==> src/rtl/icache_downstream_responder.sv <==
// Memory-side model that answers icache line refills in order after a fixed latency.
// Line data is derived from the line address so the refill path can self-check.
module icache_downstream_responder #(
    parameter int QUEUE_DEPTH = 4,
    parameter int LATENCY     = 8
) (
    input  logic                           clk,
    input  logic                           rst_n,
    input  logic                           downstream_txreq_vld,
    output logic                           downstream_txreq_rdy,
    input  logic [41:0]                    downstream_txreq_pld,
    output logic                           downstream_rxdat_vld,
    input  logic                           downstream_rxdat_rdy,
    output logic [530:0]                   downstream_rxdat_pld,
    output logic [$clog2(QUEUE_DEPTH):0]   outstanding_cnt,
    output logic                           bad_opcode_err
);

    localparam int IW = $clog2(QUEUE_DEPTH);
    localparam int CW = $clog2(LATENCY + 1);
    localparam int OW = IW + 1;
    localparam logic [CW-1:0] LAT_LOAD = CW'(LATENCY);
    localparam logic [CW-1:0] CNT_ONE  = CW'(1);
    localparam logic [IW:0]   PTR_ONE  = OW'(1);
    localparam logic [OW-1:0] OCC_ONE  = OW'(1);

    // Only the line part of the address is kept; the offset never affects the response.
    typedef struct packed {
        logic [4:0]  opcode;
        logic [4:0]  txnid;
        logic [25:0] line;
    } slot_t;

    slot_t             slot_q  [QUEUE_DEPTH];
    logic [CW-1:0]     count_q [QUEUE_DEPTH];
    logic [IW:0]       wr_ptr;
    logic [IW:0]       rd_ptr;
    logic [IW-1:0]     wr_idx;
    logic [IW-1:0]     rd_idx;
    logic              rdy_en;
    logic              full;
    logic              empty;
    logic              push;
    logic              pop;
    logic              legal_op;
    logic              offset_unused;
    slot_t             head;

    assign offset_unused = ^downstream_txreq_pld[5:0];

    assign wr_idx = wr_ptr[IW-1:0];
    assign rd_idx = rd_ptr[IW-1:0];
    assign full   = (wr_idx == rd_idx) && (wr_ptr[IW] != rd_ptr[IW]);
    assign empty  = (wr_ptr == rd_ptr);

    // A full queue stays not-ready even when the head pops on the same edge.
    assign downstream_txreq_rdy = rdy_en && !full;
    assign push = downstream_txreq_vld && downstream_txreq_rdy;

    assign head                 = slot_q[rd_idx];
    assign downstream_rxdat_vld = !empty && (count_q[rd_idx] == '0);
    assign pop                  = downstream_rxdat_vld && downstream_rxdat_rdy;

    assign legal_op = (downstream_txreq_pld[41:37] == 5'd1) ||
                      (downstream_txreq_pld[41:37] == 5'd3);

    always_ff @(posedge clk) begin
        if (push) begin
            slot_q[wr_idx] <= {downstream_txreq_pld[41:37],
                               downstream_txreq_pld[36:32],
                               downstream_txreq_pld[31:6]};
        end
    end

    always_ff @(posedge clk or negedge rst_n) begin
        if (!rst_n) begin
            wr_ptr          <= '0;
            rd_ptr          <= '0;
            rdy_en          <= 1'b0;
            outstanding_cnt <= '0;
            bad_opcode_err  <= 1'b0;
        end else begin
            rdy_en <= 1'b1;
            if (push) begin
                wr_ptr <= wr_ptr + PTR_ONE;
            end
            if (pop) begin
                rd_ptr <= rd_ptr + PTR_ONE;
            end
            case ({push, pop})
                2'b10:   outstanding_cnt <= outstanding_cnt + OCC_ONE;
                2'b01:   outstanding_cnt <= outstanding_cnt - OCC_ONE;
                default: outstanding_cnt <= outstanding_cnt;
            endcase
            if (push && !legal_op) begin
                bad_opcode_err <= 1'b1;
            end
        end
    end

    // Free slots always hold zero, so saturating every nonzero count is the same as
    // counting only occupied slots.
    always_ff @(posedge clk or negedge rst_n) begin
        if (!rst_n) begin
            for (int i = 0; i < QUEUE_DEPTH; i++) begin
                count_q[i] <= '0;
            end
        end else begin
            for (int i = 0; i < QUEUE_DEPTH; i++) begin
                if (push && (wr_idx == IW'(i))) begin
                    count_q[i] <= LAT_LOAD;
                end else if (count_q[i] != '0) begin
                    count_q[i] <= count_q[i] - CNT_ONE;
                end
            end
        end
    end

    always_comb begin
        downstream_rxdat_pld = '0;
        if (downstream_rxdat_vld) begin
            downstream_rxdat_pld[530:526] = head.opcode;
            downstream_rxdat_pld[525:521] = head.txnid;
            for (int w = 0; w < 16; w++) begin
                downstream_rxdat_pld[9 + 32*w +: 32] = {head.line, 2'b00, 4'(w)};
            end
            downstream_rxdat_pld[8:0] = {4'b0000, head.txnid};
        end
    end

endmodule

==> config.mk <==
export PLATFORM = ihp-sg13g2
export DESIGN_NAME = icache_downstream_responder
export DESIGN_NICKNAME = d
export VERILOG_FILES = /design/src/rtl/icache_downstream_responder.sv
export SDC_FILE = /design/constraint.sdc
export NUM_CORES = 1
export LEC_CHECK = 0
export BUFFER_PORTS_ARGS = -buffer_cell sg13g2_buf_2
export CAP_MARGIN = 0
export CORE_MARGIN = 20
export CORE_UTILIZATION = 50
export CTS_BUF_LIST = sg13g2_buf_2
export CTS_CLUSTER_DIAMETER = 80
export DETAILED_ROUTE_END_ITERATION = 10
export GPL_TIMING_DRIVEN = 0
export PLACE_DENSITY_LB_ADDON = 0.08
export SLEW_MARGIN = 20
export SYNTH_ARGS = -nofsm -noshare
export SYNTH_HDL_FRONTEND = slang
export SYNTH_SLANG_ARGS = --single-unit
export TNS_END_PERCENT = 50
==> constraint.sdc <==
create_clock -name clk -period 3.9 [get_ports clk]
set_input_delay 0.39 -clock clk [delete_from_list [all_inputs] [get_ports clk]]
set_output_delay 0.39 -clock clk [all_outputs]
set_load 0.1 [all_outputs]
==> summary.txt, run 1 <==
Mapped Area: 0.0179 mm²
Area grow syn2layout: 40.9%
Setup TNS: 0 ns
First-pass GRT wire length: 70.7 mm
Syn avg cell area: 17.6 µm²
Die Span Y: 229 µm
Die ar.: 0.0526 mm²
Hold/Removal Path Class: input pin to register
Post-CTS Setup Bufs: 0
Slew Limit Headroom: 82.2%
Area taken by multi-input logic gates: 0.00529 mm²
Nets: 1929
Metal3 Wirelength: 21.5 mm
Worst path required time: 3.51 ns
CTS tree: built
DR iter-0 viols: 425
Achievable frequency: 0.303 GHz
DR vias/cell: 4.51
Max-fanout violation count: 1
Tapcell count: 0
Status: finished with violations
Most common cell after layout, fill and taps aside: buf_1
Area contributors post-synth: dfrbpq_1 (47%), buf_1 (21%), mux2_1 (15%)
Arr. time, crit path: 2.91 ns
Total Routing Usage GR: 12.1%
Sequential area share after synthesis: 46.7%
Vias: 8529
Wirelength per Cell: 26.9 µm
Worst path slowest cell: buf_1
CP Max Fanout: 8
Post-synth top area share: 46.7%
RSZ-0062 raised after global routing: no
Num CTS Buffers: 49
CTS sink count: 171
Critical Path End Type: output pin
Vias in the first global route: 8557
Max cap viols: 0
Metal2 Wirelength: 28.7 mm
Final period util: 84.7%
Commonest cells after routing, fill and taps aside: buf_1 (602), buf_2 (559), dfrbpq_1 (171)
Worst path max stage delay: 0.26 ns
Max Slew Vio Count: 0
Synth area leader: dfrbpq_1
Final number of setup-violating endpoints: 0
Ports: 583
Residual DRC: 0
Top Metal Used: Metal4
Reg clk slew, reported paths: 0.07 ns
Routed WL: 50.8 mm
GR Overflow Total: 0
Worst path bufs/invs: 10
Most used cell, CP: buf_1
Metal4 Routed Length: 668 µm
Initial core utilization: 51.2%
Hold-fix buffers at CTS: 0
Crit path launch type: register
Unique masters post-synth: 31
Warnings, synthesis: 1
Final GP Congestion: 0.557
Antenna violations before repair: 0
Antenna Nets Post-Route: 0
Cell-by-cell trace of the critical path: nor4_1 > a22oi_1 > a22oi_1 > buf_1 > buf_1 > buf_1 > buf_1 > buf_1 > buf_1 > and2_1 > buf_1 > buf_1 > buf_1 > buf_2
Final worst path period need: 3.30 ns
Slew of the pin with the lowest slew margin: 0.446 ns
# fillers: 1740
# H-tree levels: 5
Mapped Cells: 1019
Die Wd: 229 µm
Critical path type: register to output pin
Failing checks: fanout limit
Max Clock Skew: 0.0145 ns
Drt pass-1 iters: 4
CTS root buf: buf_2
Sequential cell area: 0.00838 mm²
Diode count: 0
Placed wire-length estimate: 43.2 mm
Deepest clock path buffer count: 3
Cts repair resizes: 0
Num rows: 49
Clk Latency, worst-skew pair: 0.45 ns
Share of layout cells above drive strength 1: 30.9%
Synthesized flop and latch total: 171
Core area: 0.0350 mm²
Pin count of the biggest net entering global routing: 17
Final hold vios: 0
Crit path max-delay family: buffers and inverters
Number of port buffers: 508
## flip-flops by register name, indices dropped and copies added (netlist names)
register / cells
rd_ptr: 3
wr_ptr: 3
bad_opcode_err: 1
count_q: 16
outstanding_cnt: 3
rdy_en: 1
slot_q: 144
## layout make-up
type	instances	share of cell area, %
clock buffers	49	1.76
flip-flops and latches	171	33.2
tie cells	213	6.12
multi-input cells	309	20.9
clock inverters	11	0.237
plain buffers	531	16.7
repair buffers	602	20.9
inverters	6	0.129
## routing by layer
layer / global-route usage, % / up-vias
Metal2: 31.6 / 3860
Metal5: 0 / -
Metal4: 0.193 / 0
Metal1: - / 4593
Metal3: 18.2 / 76
## worst paths after layout
check / from / end / slack [ns] / cells past startpoint
max: count_q[0] / downstream_rxdat_pld[99] / 0.60 / 14
max reg2reg: wr_ptr[1] / slot_q[3][12] / 1.80 / 11
min in group asynchronous: rst_n / rd_ptr[1] / 0.29 / 2
min reg2reg: outstanding_cnt[2] / outstanding_cnt[2] / 0.29 / 1
max in group asynchronous: rst_n / count_q[5] / 3.23 / 3
min: downstream_txreq_pld[29] / slot_q[2][23] / 0.15 / 2
## stage by stage
stage          worst slack (ns)  hold slack (ns)  cell area [µm²]  instances  utilization, %
6_report                  0.597            0.148            25300       1892            72.1
3_3_place_gp               1.31            0.272            24100       1738            68.7
2_1_floorplan              1.13            0.266            19500       1230               -
5_1_grt                   0.235           0.0761            25300       1892            72.1
3_5_place_dp               1.02            0.277            24800       1832            70.7
4_1_cts                   0.508            0.125            25300       1892            72.1
## synthesized netlist by cell type
cell type	instances
nor2b_1	2
nand2_2	1
a221oi_1	1
buf_8	19
nor2_1	7
mux2_1	146
nand4_1	1
a22oi_1	3
nor3_1	11
mux4_1	36
nand3_1	2
or3_1	1
a21o_1	4
nor3_2	3
dfrbpq_1	171
nand2b_1	4
a21oi_1	8
xor2_1	3
and2_1	39
xnor2_1	9
buf_4	1
tielo	1
nand2_1	7
buf_2	2
tiehi	1
nand3b_1	4
o21ai_1	12
inv_1	6
nor4_1	5
buf_16	1
buf_1	508
## kinds of logic (layout without fill, tap and decap cells)
group | count (synthesis) | count (layout) | share of synthesized area (%)
buffers and inverters | 537 | 1199 | 23.7
AOI/OAI and AO/OA | 28 | 28 | 1.56
other | 2 | 213 | 0.0810
xor gates and xnor gates | 12 | 12 | 0.972
and+or+nand+nor | 87 | 87 | 4.55
DFF | 171 | 171 | 46.7
muxes | 182 | 182 | 22.4
## worst reg2reg max path, stage by stage, from the launching register on
cell and delay (ns):
dfrbpq_1 0.23, buf_16 0.09, xor2_1 0.14, or3_1 0.14
buf_8 0.08, nand2_2 0.12, nor3_1 0.13, buf_4 0.15
buf_1 0.29, buf_8 0.17, buf_1 0.23, mux2_1 0.22
Power of run 1 is not shown: default switching activity piles up to over one toggle a cycle in this logic, so the estimate is an artifact.
==> inputs of run 2 (changes only) <==
--- a/config.mk
+++ b/config.mk
@@ -8,7 +8,7 @@
 export BUFFER_PORTS_ARGS = -buffer_cell sg13g2_buf_2
 export CAP_MARGIN = 0
 export CORE_MARGIN = 20
-export CORE_UTILIZATION = 50
+export CORE_UTILIZATION = 48
 export CTS_BUF_LIST = sg13g2_buf_2
 export CTS_CLUSTER_DIAMETER = 80
 export DETAILED_ROUTE_END_ITERATION = 10
==> constraint.sdc (replaced) <==
create_clock -name clk -period 3.35 [get_ports clk]
set_input_delay 0.335 -clock clk [delete_from_list [all_inputs] [get_ports clk]]
set_output_delay 0.335 -clock clk [all_outputs]
set_load 0.1 [all_outputs]
==> run 2 against run 1 <==
  * The run still ends with fanout limit unresolved
  * Critical path depth decreased by 2
  * Largest cell class unchanged
  * First-iteration DRC count is 2.1% lower
  * Core utilization down 2.7 points
  * Setup slack worse by 0.22 ns
  * Global-route usage fell by 0.53 points
  * Non-clock buffer count rose by 4
  * Final cell count grew 0.21%
==> summary.txt, run 2 (synthesis gave the netlist of run 1 again) <==
Status: finished with violations (unchanged)
Failing checks: fanout limit (unchanged)
Max Clock Skew: 0.0199 ns (was 0.0145 ns)
Slew Limit Headroom: 82.8% (was 82.2%)
CP startpoint: rd_ptr[0] (was count_q[0])
Initial core utilization: 49.2% (was 51.2%)
Arr. time, crit path: 2.64 ns (was 2.91 ns)
Crit path max-delay family: buffers and inverters (unchanged)
CTS sink count: 171 (unchanged)
Max cap viols: 0 (unchanged)
Drt pass-1 iters: 4 (unchanged)
Ports: 583 (unchanged)
DR iter-0 viols: 416 (was 425)
# H-tree levels: 5 (unchanged)
# fillers: 1857 (was 1740)
Residual DRC: 0 (unchanged)
Core area: 0.0365 mm² (was 0.0350 mm²)
Vias: 8391 (was 8529)
Antenna violations before repair: 0 (unchanged)
Worst path required time: 3.01 ns (was 3.51 ns)
Die ar.: 0.0544 mm² (was 0.0526 mm²)
Worst path bufs/invs: 10 (unchanged)
Routed WL: 49.8 mm (was 50.8 mm)
Most used cell, CP: buf_1 (unchanged)
Num rows: 50 (was 49)
Diode count: 0 (unchanged)
Setup TNS: 0 ns (unchanged)
Deepest clock path buffer count: 3 (unchanged)
Pin count of the biggest net entering global routing: 17 (unchanged)
First-pass GRT wire length: 70.6 mm (was 70.7 mm)
Crit path capture: downstream_rxdat_pld[240] (was downstream_rxdat_pld[99])
Crit path launch type: register (unchanged)
Placed wire-length estimate: 42.5 mm (was 43.2 mm)
Commonest cells after routing, fill and taps aside: buf_1 (602), buf_2 (563), dfrbpq_1 (171) (was buf_1 (602), buf_2 (559), dfrbpq_1 (171))
Final GP Congestion: 0.690 (was 0.557)
CTS root buf: buf_2 (unchanged)
Worst path slowest cell: buf_1 (unchanged)
Worst path max stage delay: 0.29 ns (was 0.26 ns)
Number of port buffers: 508 (unchanged)
Nets: 1933 (was 1929)
Slew of the pin with the lowest slew margin: 0.430 ns (was 0.446 ns)
Final worst path period need: 2.98 ns
RSZ-0062 raised after global routing: no (unchanged)
Vias in the first global route: 8528 (was 8557)
R2R depth: 11 (unchanged)
Cell-by-cell trace of the critical path: buf_8 > buf_1 > buf_2 > buf_1 > buf_1 > mux4_1 > and2_1 > buf_1 > buf_1 > buf_1 > buf_1 > buf_2 (was nor4_1 > a22oi_1 > a22oi_1 > buf_1 > buf_1 > buf_1 > buf_1 > buf_1 > buf_1 > and2_1 > buf_1 > buf_1 > buf_1 > buf_2)
Max-fanout violation count: 1 (unchanged)
Die Wd: 233 µm (was 229 µm)
Crit path depth: 12 (was 14)
GR Overflow Total: 0 (unchanged)
Hold/Removal Path Class: input pin to register (unchanged)
Final number of setup-violating endpoints: 0 (unchanged)
Achievable frequency: 0.336 GHz
Area grow syn2layout: 41.1% (was 40.9%)
Reg2reg setup slack: 1.26 ns (was 1.80 ns)
Wirelength per Cell: 26.2 µm (was 26.9 µm)
Final period util: 88.9%
Die Span Y: 233 µm (was 229 µm)
Share of layout cells above drive strength 1: 31.0% (was 30.9%)
Antenna Nets Post-Route: 0 (unchanged)
Critical Path End Type: output pin (unchanged)
Critical path type: register to output pin (unchanged)
Hold-fix buffers at CTS: 0 (unchanged)
Num CTS Buffers: 49 (unchanged)
Largest register FFs: 144 (unchanged)
Max Slew Vio Count: 0 (unchanged)
Most common cell after layout, fill and taps aside: buf_1 (unchanged)
Clk Latency, worst-skew pair: 0.45 ns (about the same)
Worst reg2reg path startpoint: wr_ptr[1] (unchanged)
Reg clk slew, reported paths: 0.07 ns (about the same)
CTS tree: built (unchanged)
Most flops, register: slot_q (unchanged)
Tapcell count: 0 (unchanged)
CP Max Fanout: 8 (unchanged)
Total Routing Usage GR: 11.6% (was 12.1%)
RR Endpoint: slot_q[3][26] (was slot_q[3][12])
DR vias/cell: 4.43 (was 4.51)
Final hold vios: 0 (unchanged)
Biggest registers after layout: slot_q (144), count_q (16) (unchanged)
-- run 2: worst reg2reg max path, stage delays in order (launching register included) --
cell      delay, ns
dfrbpq_1       0.22
buf_16         0.09
xor2_1         0.13
or3_1          0.13
buf_8          0.08
nand2_2        0.12
nor3_1         0.13
buf_4          0.14
buf_1          0.29
buf_8          0.16
buf_1          0.25
mux2_1         0.22
-- run 2: worst min-delay path by stage --
| stage | startpoint | end | slack (ns) | cells past startpoint |
|---|---|---|---|---|
| floorplan | count_q[12] | count_q[12] | 0.27 | 1 |
| global placement | outstanding_cnt[2] | outstanding_cnt[2] | 0.27 | 1 |
| detailed placement | outstanding_cnt[2] | outstanding_cnt[2] | 0.28 | 1 |
| CTS | downstream_txreq_pld[34] | slot_q[0][28] | 0.08 | 2 |
| global route | downstream_txreq_pld[21] | slot_q[3][15] | 0.03 | 2 |
| finish | downstream_txreq_pld[30] | slot_q[1][24] | 0.09 | 2 |
-- run 2: through the flow --
step	hold slack [ns]	worst slack (ns)	std cells	util (%)	cell area [µm²]
after floorplan	0.266	0.640	1230	-	19500
after global placement	0.270	0.849	1738	66.0	24100
after detailed placement	0.276	0.649	1836	67.9	24800
after CTS	0.0800	0.146	1896	69.3	25300
after global routing	0.0275	0.0150	1896	69.3	25300
final	0.0929	0.373	1896	69.3	25300
-- run 2: layer usage --
layer	wire, µm	vias to the layer above	global-route usage [%]	share of wire (%)
Metal2	28400	3730	30.4	57
Metal5	9	-	0	0.018
Metal3	21000	59	17.4	42
Metal4	300	4	0.0321	0.60
Metal1	-	4598	-	-
-- run 2: what timing repair did --
action | CTS | global route
setup buffers | 0 | 0
gates resized for setup | 0 | 4
setup endpoints to repair | 0 | 80
-- run 2: area by class of cell --
| type | count | area [µm²] | area share (%) |
|---|---|---|---|
| tie | 213 | 1550 | 6.11 |
| timing repair buffer | 606 | 5330 | 21.1 |
| sequential | 171 | 8380 | 33.1 |
| buffer | 531 | 4210 | 16.7 |
| multi-input combinational | 309 | 5290 | 20.9 |
| clock inverter | 11 | 59.9 | 0.237 |
| inverter | 6 | 32.7 | 0.129 |
| clock buffer | 49 | 445 | 1.76 |
Power of run 2 is left out for the same reason.
==> inputs of run 3 (changes only) <==
--- a/config.mk
+++ b/config.mk
@@ -7,8 +7,10 @@
 export LEC_CHECK = 0
 export BUFFER_PORTS_ARGS = -buffer_cell sg13g2_buf_2
 export CAP_MARGIN = 0
+export CELL_PAD_IN_SITES_DETAIL_PLACEMENT = 1
+export CELL_PAD_IN_SITES_GLOBAL_PLACEMENT = 1
 export CORE_MARGIN = 20
-export CORE_UTILIZATION = 48
+export CORE_UTILIZATION = 36
 export CTS_BUF_LIST = sg13g2_buf_2
 export CTS_CLUSTER_DIAMETER = 80
 export DETAILED_ROUTE_END_ITERATION = 10
==> run 3 against run 2 <==
  * The flow still finishes with violations (fanout limit)
  * Clock skew decreased by 0.0021 ns
  * Non-clock buffer count down 5
  * Sequential share of layout area hardly changed
  * Core utilization is 18 points lower
  * Setup slack worse by 0.090 ns
  * Count of clock-buffer cells in the layout did not move
  * Critical path depth shrank 1
  * Worst hold slack better by 0.011 ns
  * Die area is 27% higher
  * Maximum frequency shrank 2.9%
  * Register-to-register slack lost 0.14 ns
  * Global-route usage shrank 1.4 points
  * Critical path type unchanged
  * Critical endpoint is now downstream_rxdat_pld[455]
==> summary.txt, run 3 (synthesis gave the netlist of run 1 again) <==
DR iter-0 viols: 350 (was 416)
GR Overflow Total: 0 (unchanged)
Die Span Y: 263 µm (was 233 µm)
R2R depth: 11 (unchanged)
Hold path depth: 2 (unchanged)
Hold/Removal Path Class: input pin to register (unchanged)
Critical path type: register to output pin (unchanged)
# fillers: 3546 (was 1857)
Hold endpoint: slot_q[3][16] (was slot_q[1][24])
RSZ-0062 raised after global routing: no (unchanged)
Drt pass-1 iters: 4 (unchanged)
First-pass GRT wire length: 77.9 mm (was 70.6 mm)
Largest register FFs: 144 (unchanged)
Setup TNS: 0 ns (unchanged)
Crit path launch type: register (unchanged)
Vias: 8521 (was 8391)
Wirelength per Cell: 29.7 µm (was 26.2 µm)
Hold_ws: 0.104 ns (was 0.0929 ns)
Routed WL: 56.2 mm (was 49.8 mm)
# H-tree levels: 5 (unchanged)
Vias in the first global route: 8912 (was 8528)
Total Routing Usage GR: 10.2% (was 11.6%)
Max Clock Skew: 0.0178 ns (was 0.0199 ns)
Nets: 1928 (was 1933)
Min-delay src: downstream_txreq_pld[22] (was downstream_txreq_pld[30])
Antenna violations before repair: 0 (unchanged)
Share of layout cells above drive strength 1: 31.2% (was 31.0%)
Slew Limit Headroom: 81.0% (was 82.8%)
Num CTS Buffers: 49 (unchanged)
Final hold vios: 0 (unchanged)
DR vias/cell: 4.51 (was 4.43)
Final period util: 91.5% (was 88.9%)
Worst reg2reg path startpoint: wr_ptr[1] (unchanged)
Ports: 583 (unchanged)
Die Wd: 263 µm (was 233 µm)
Core area: 0.0488 mm² (was 0.0365 mm²)
Tapcell count: 0 (unchanged)
Diode count: 0 (unchanged)
Residual DRC: 0 (unchanged)
Max Slew Vio Count: 0 (unchanged)
Slew of the pin with the lowest slew margin: 0.475 ns (was 0.430 ns)
Antenna Nets Post-Route: 0 (unchanged)
Final number of setup-violating endpoints: 0 (unchanged)
Failing checks: fanout limit (unchanged)
Max cap viols: 0 (unchanged)
Commonest cells after routing, fill and taps aside: buf_1 (595), buf_2 (565), dfrbpq_1 (171) (was buf_1 (602), buf_2 (563), dfrbpq_1 (171))
Number of port buffers: 508 (unchanged)
Reg2reg setup slack: 1.12 ns (was 1.26 ns)
Most flops, register: slot_q (unchanged)
Achievable frequency: 0.326 GHz (was 0.336 GHz)
CP Max Fanout: 8 (unchanged)
Pin count of the biggest net entering global routing: 17 (unchanged)
Post-CTS Setup Bufs: 0 (unchanged)
RR Endpoint: slot_q[3][23] (was slot_q[3][26])
CTS tree: built (unchanged)
CTS sink count: 171 (unchanged)
Final Util: 51.7% (was 69.3%)
Status: finished with violations (unchanged)
Biggest registers after layout: slot_q (144), count_q (16) (unchanged)
Most common cell after layout, fill and taps aside: buf_1 (unchanged)
Reg clk slew, reported paths: 0.07 ns (about the same)
Final worst path period need: 3.07 ns (was 2.98 ns)
Worst path required time: 3.01 ns (about the same)
Arr. time, crit path: 2.73 ns (was 2.64 ns)
Final GP Congestion: 0.662 (was 0.690)
Clk Latency, worst-skew pair: 0.44 ns (was 0.45 ns)
Max-fanout violation count: 1 (unchanged)
CTS root buf: buf_2 (unchanged)
Die ar.: 0.0693 mm² (was 0.0544 mm²)
Critical Path End Type: output pin (unchanged)
Placed wire-length estimate: 48.2 mm (was 42.5 mm)
Num rows: 58 (was 50)
Deepest clock path buffer count: 3 (unchanged)
Area grow syn2layout: 40.9% (was 41.1%)
Initial core utilization: 36.7% (was 49.2%)
## run 3: critical path: stages, from the launching register on
cell      delay [ns]
dfrbpq_1        0.20
buf_8           0.09
buf_2           0.12
buf_1           0.33
buf_1           0.23
buf_1           0.35
mux4_1          0.27
and2_1          0.10
buf_1           0.13
buf_1           0.16
buf_1           0.10
buf_2           0.21
## run 3: worst max-delay path by stage
| stage | start | endpoint | slack [ns] | depth (start not counted) |
|---|---|---|---|---|
| floorplan | rd_ptr[0] | downstream_rxdat_pld[100] | 0.64 | 8 |
| global placement | count_q[0] | downstream_rxdat_pld[482] | 0.71 | 8 |
| detailed placement | count_q[0] | downstream_rxdat_pld[482] | 0.52 | 12 |
| CTS | count_q[1] | downstream_rxdat_pld[482] | 0.03 | 12 |
| global route | rd_ptr[1] | downstream_rxdat_pld[455] | 0.01 | 11 |
| finish | rd_ptr[1] | downstream_rxdat_pld[455] | 0.28 | 11 |
## run 3: through the flow
step           std cells  cell area (µm²)  setup slack (ns)
2_1_floorplan       1230            19500             0.640
3_3_place_gp        1738            24100             0.709
3_5_place_dp        1831            24700             0.525
4_1_cts             1891            25200            0.0346
5_1_grt             1891            25300            0.0134
6_report            1891            25300             0.283
## run 3: repair_timing
action                                  CTS  global route
hold endpoints to repair                  0             0
resized for setup                         0             6
hold buffers                              0             0
endpoints found under the setup margin    0           147
## run 3: routing by layer
layer   track usage, %  vias up  routed length, µm
Metal1               -     4584                  -
Metal2            26.5     3904              32200
Metal3            15.5       33              23800
Metal5               0        -                  0
Metal4               0        0                204
## run 3: cell type report
cell class                      instances  area, µm²  area share (%)
Inverter                                6       32.7           0.129
Clock buffer                           49        445            1.76
Buffer                                531       4210            16.7
Timing Repair Buffer                  601       5290            21.0
Tie cell                              213       1550            6.12
Sequential cell                       171       8380            33.2
Clock inverter                         11       59.9           0.237
Multi-Input combinational cell        309       5290            20.9
Power of run 3 is left out for the same reason.
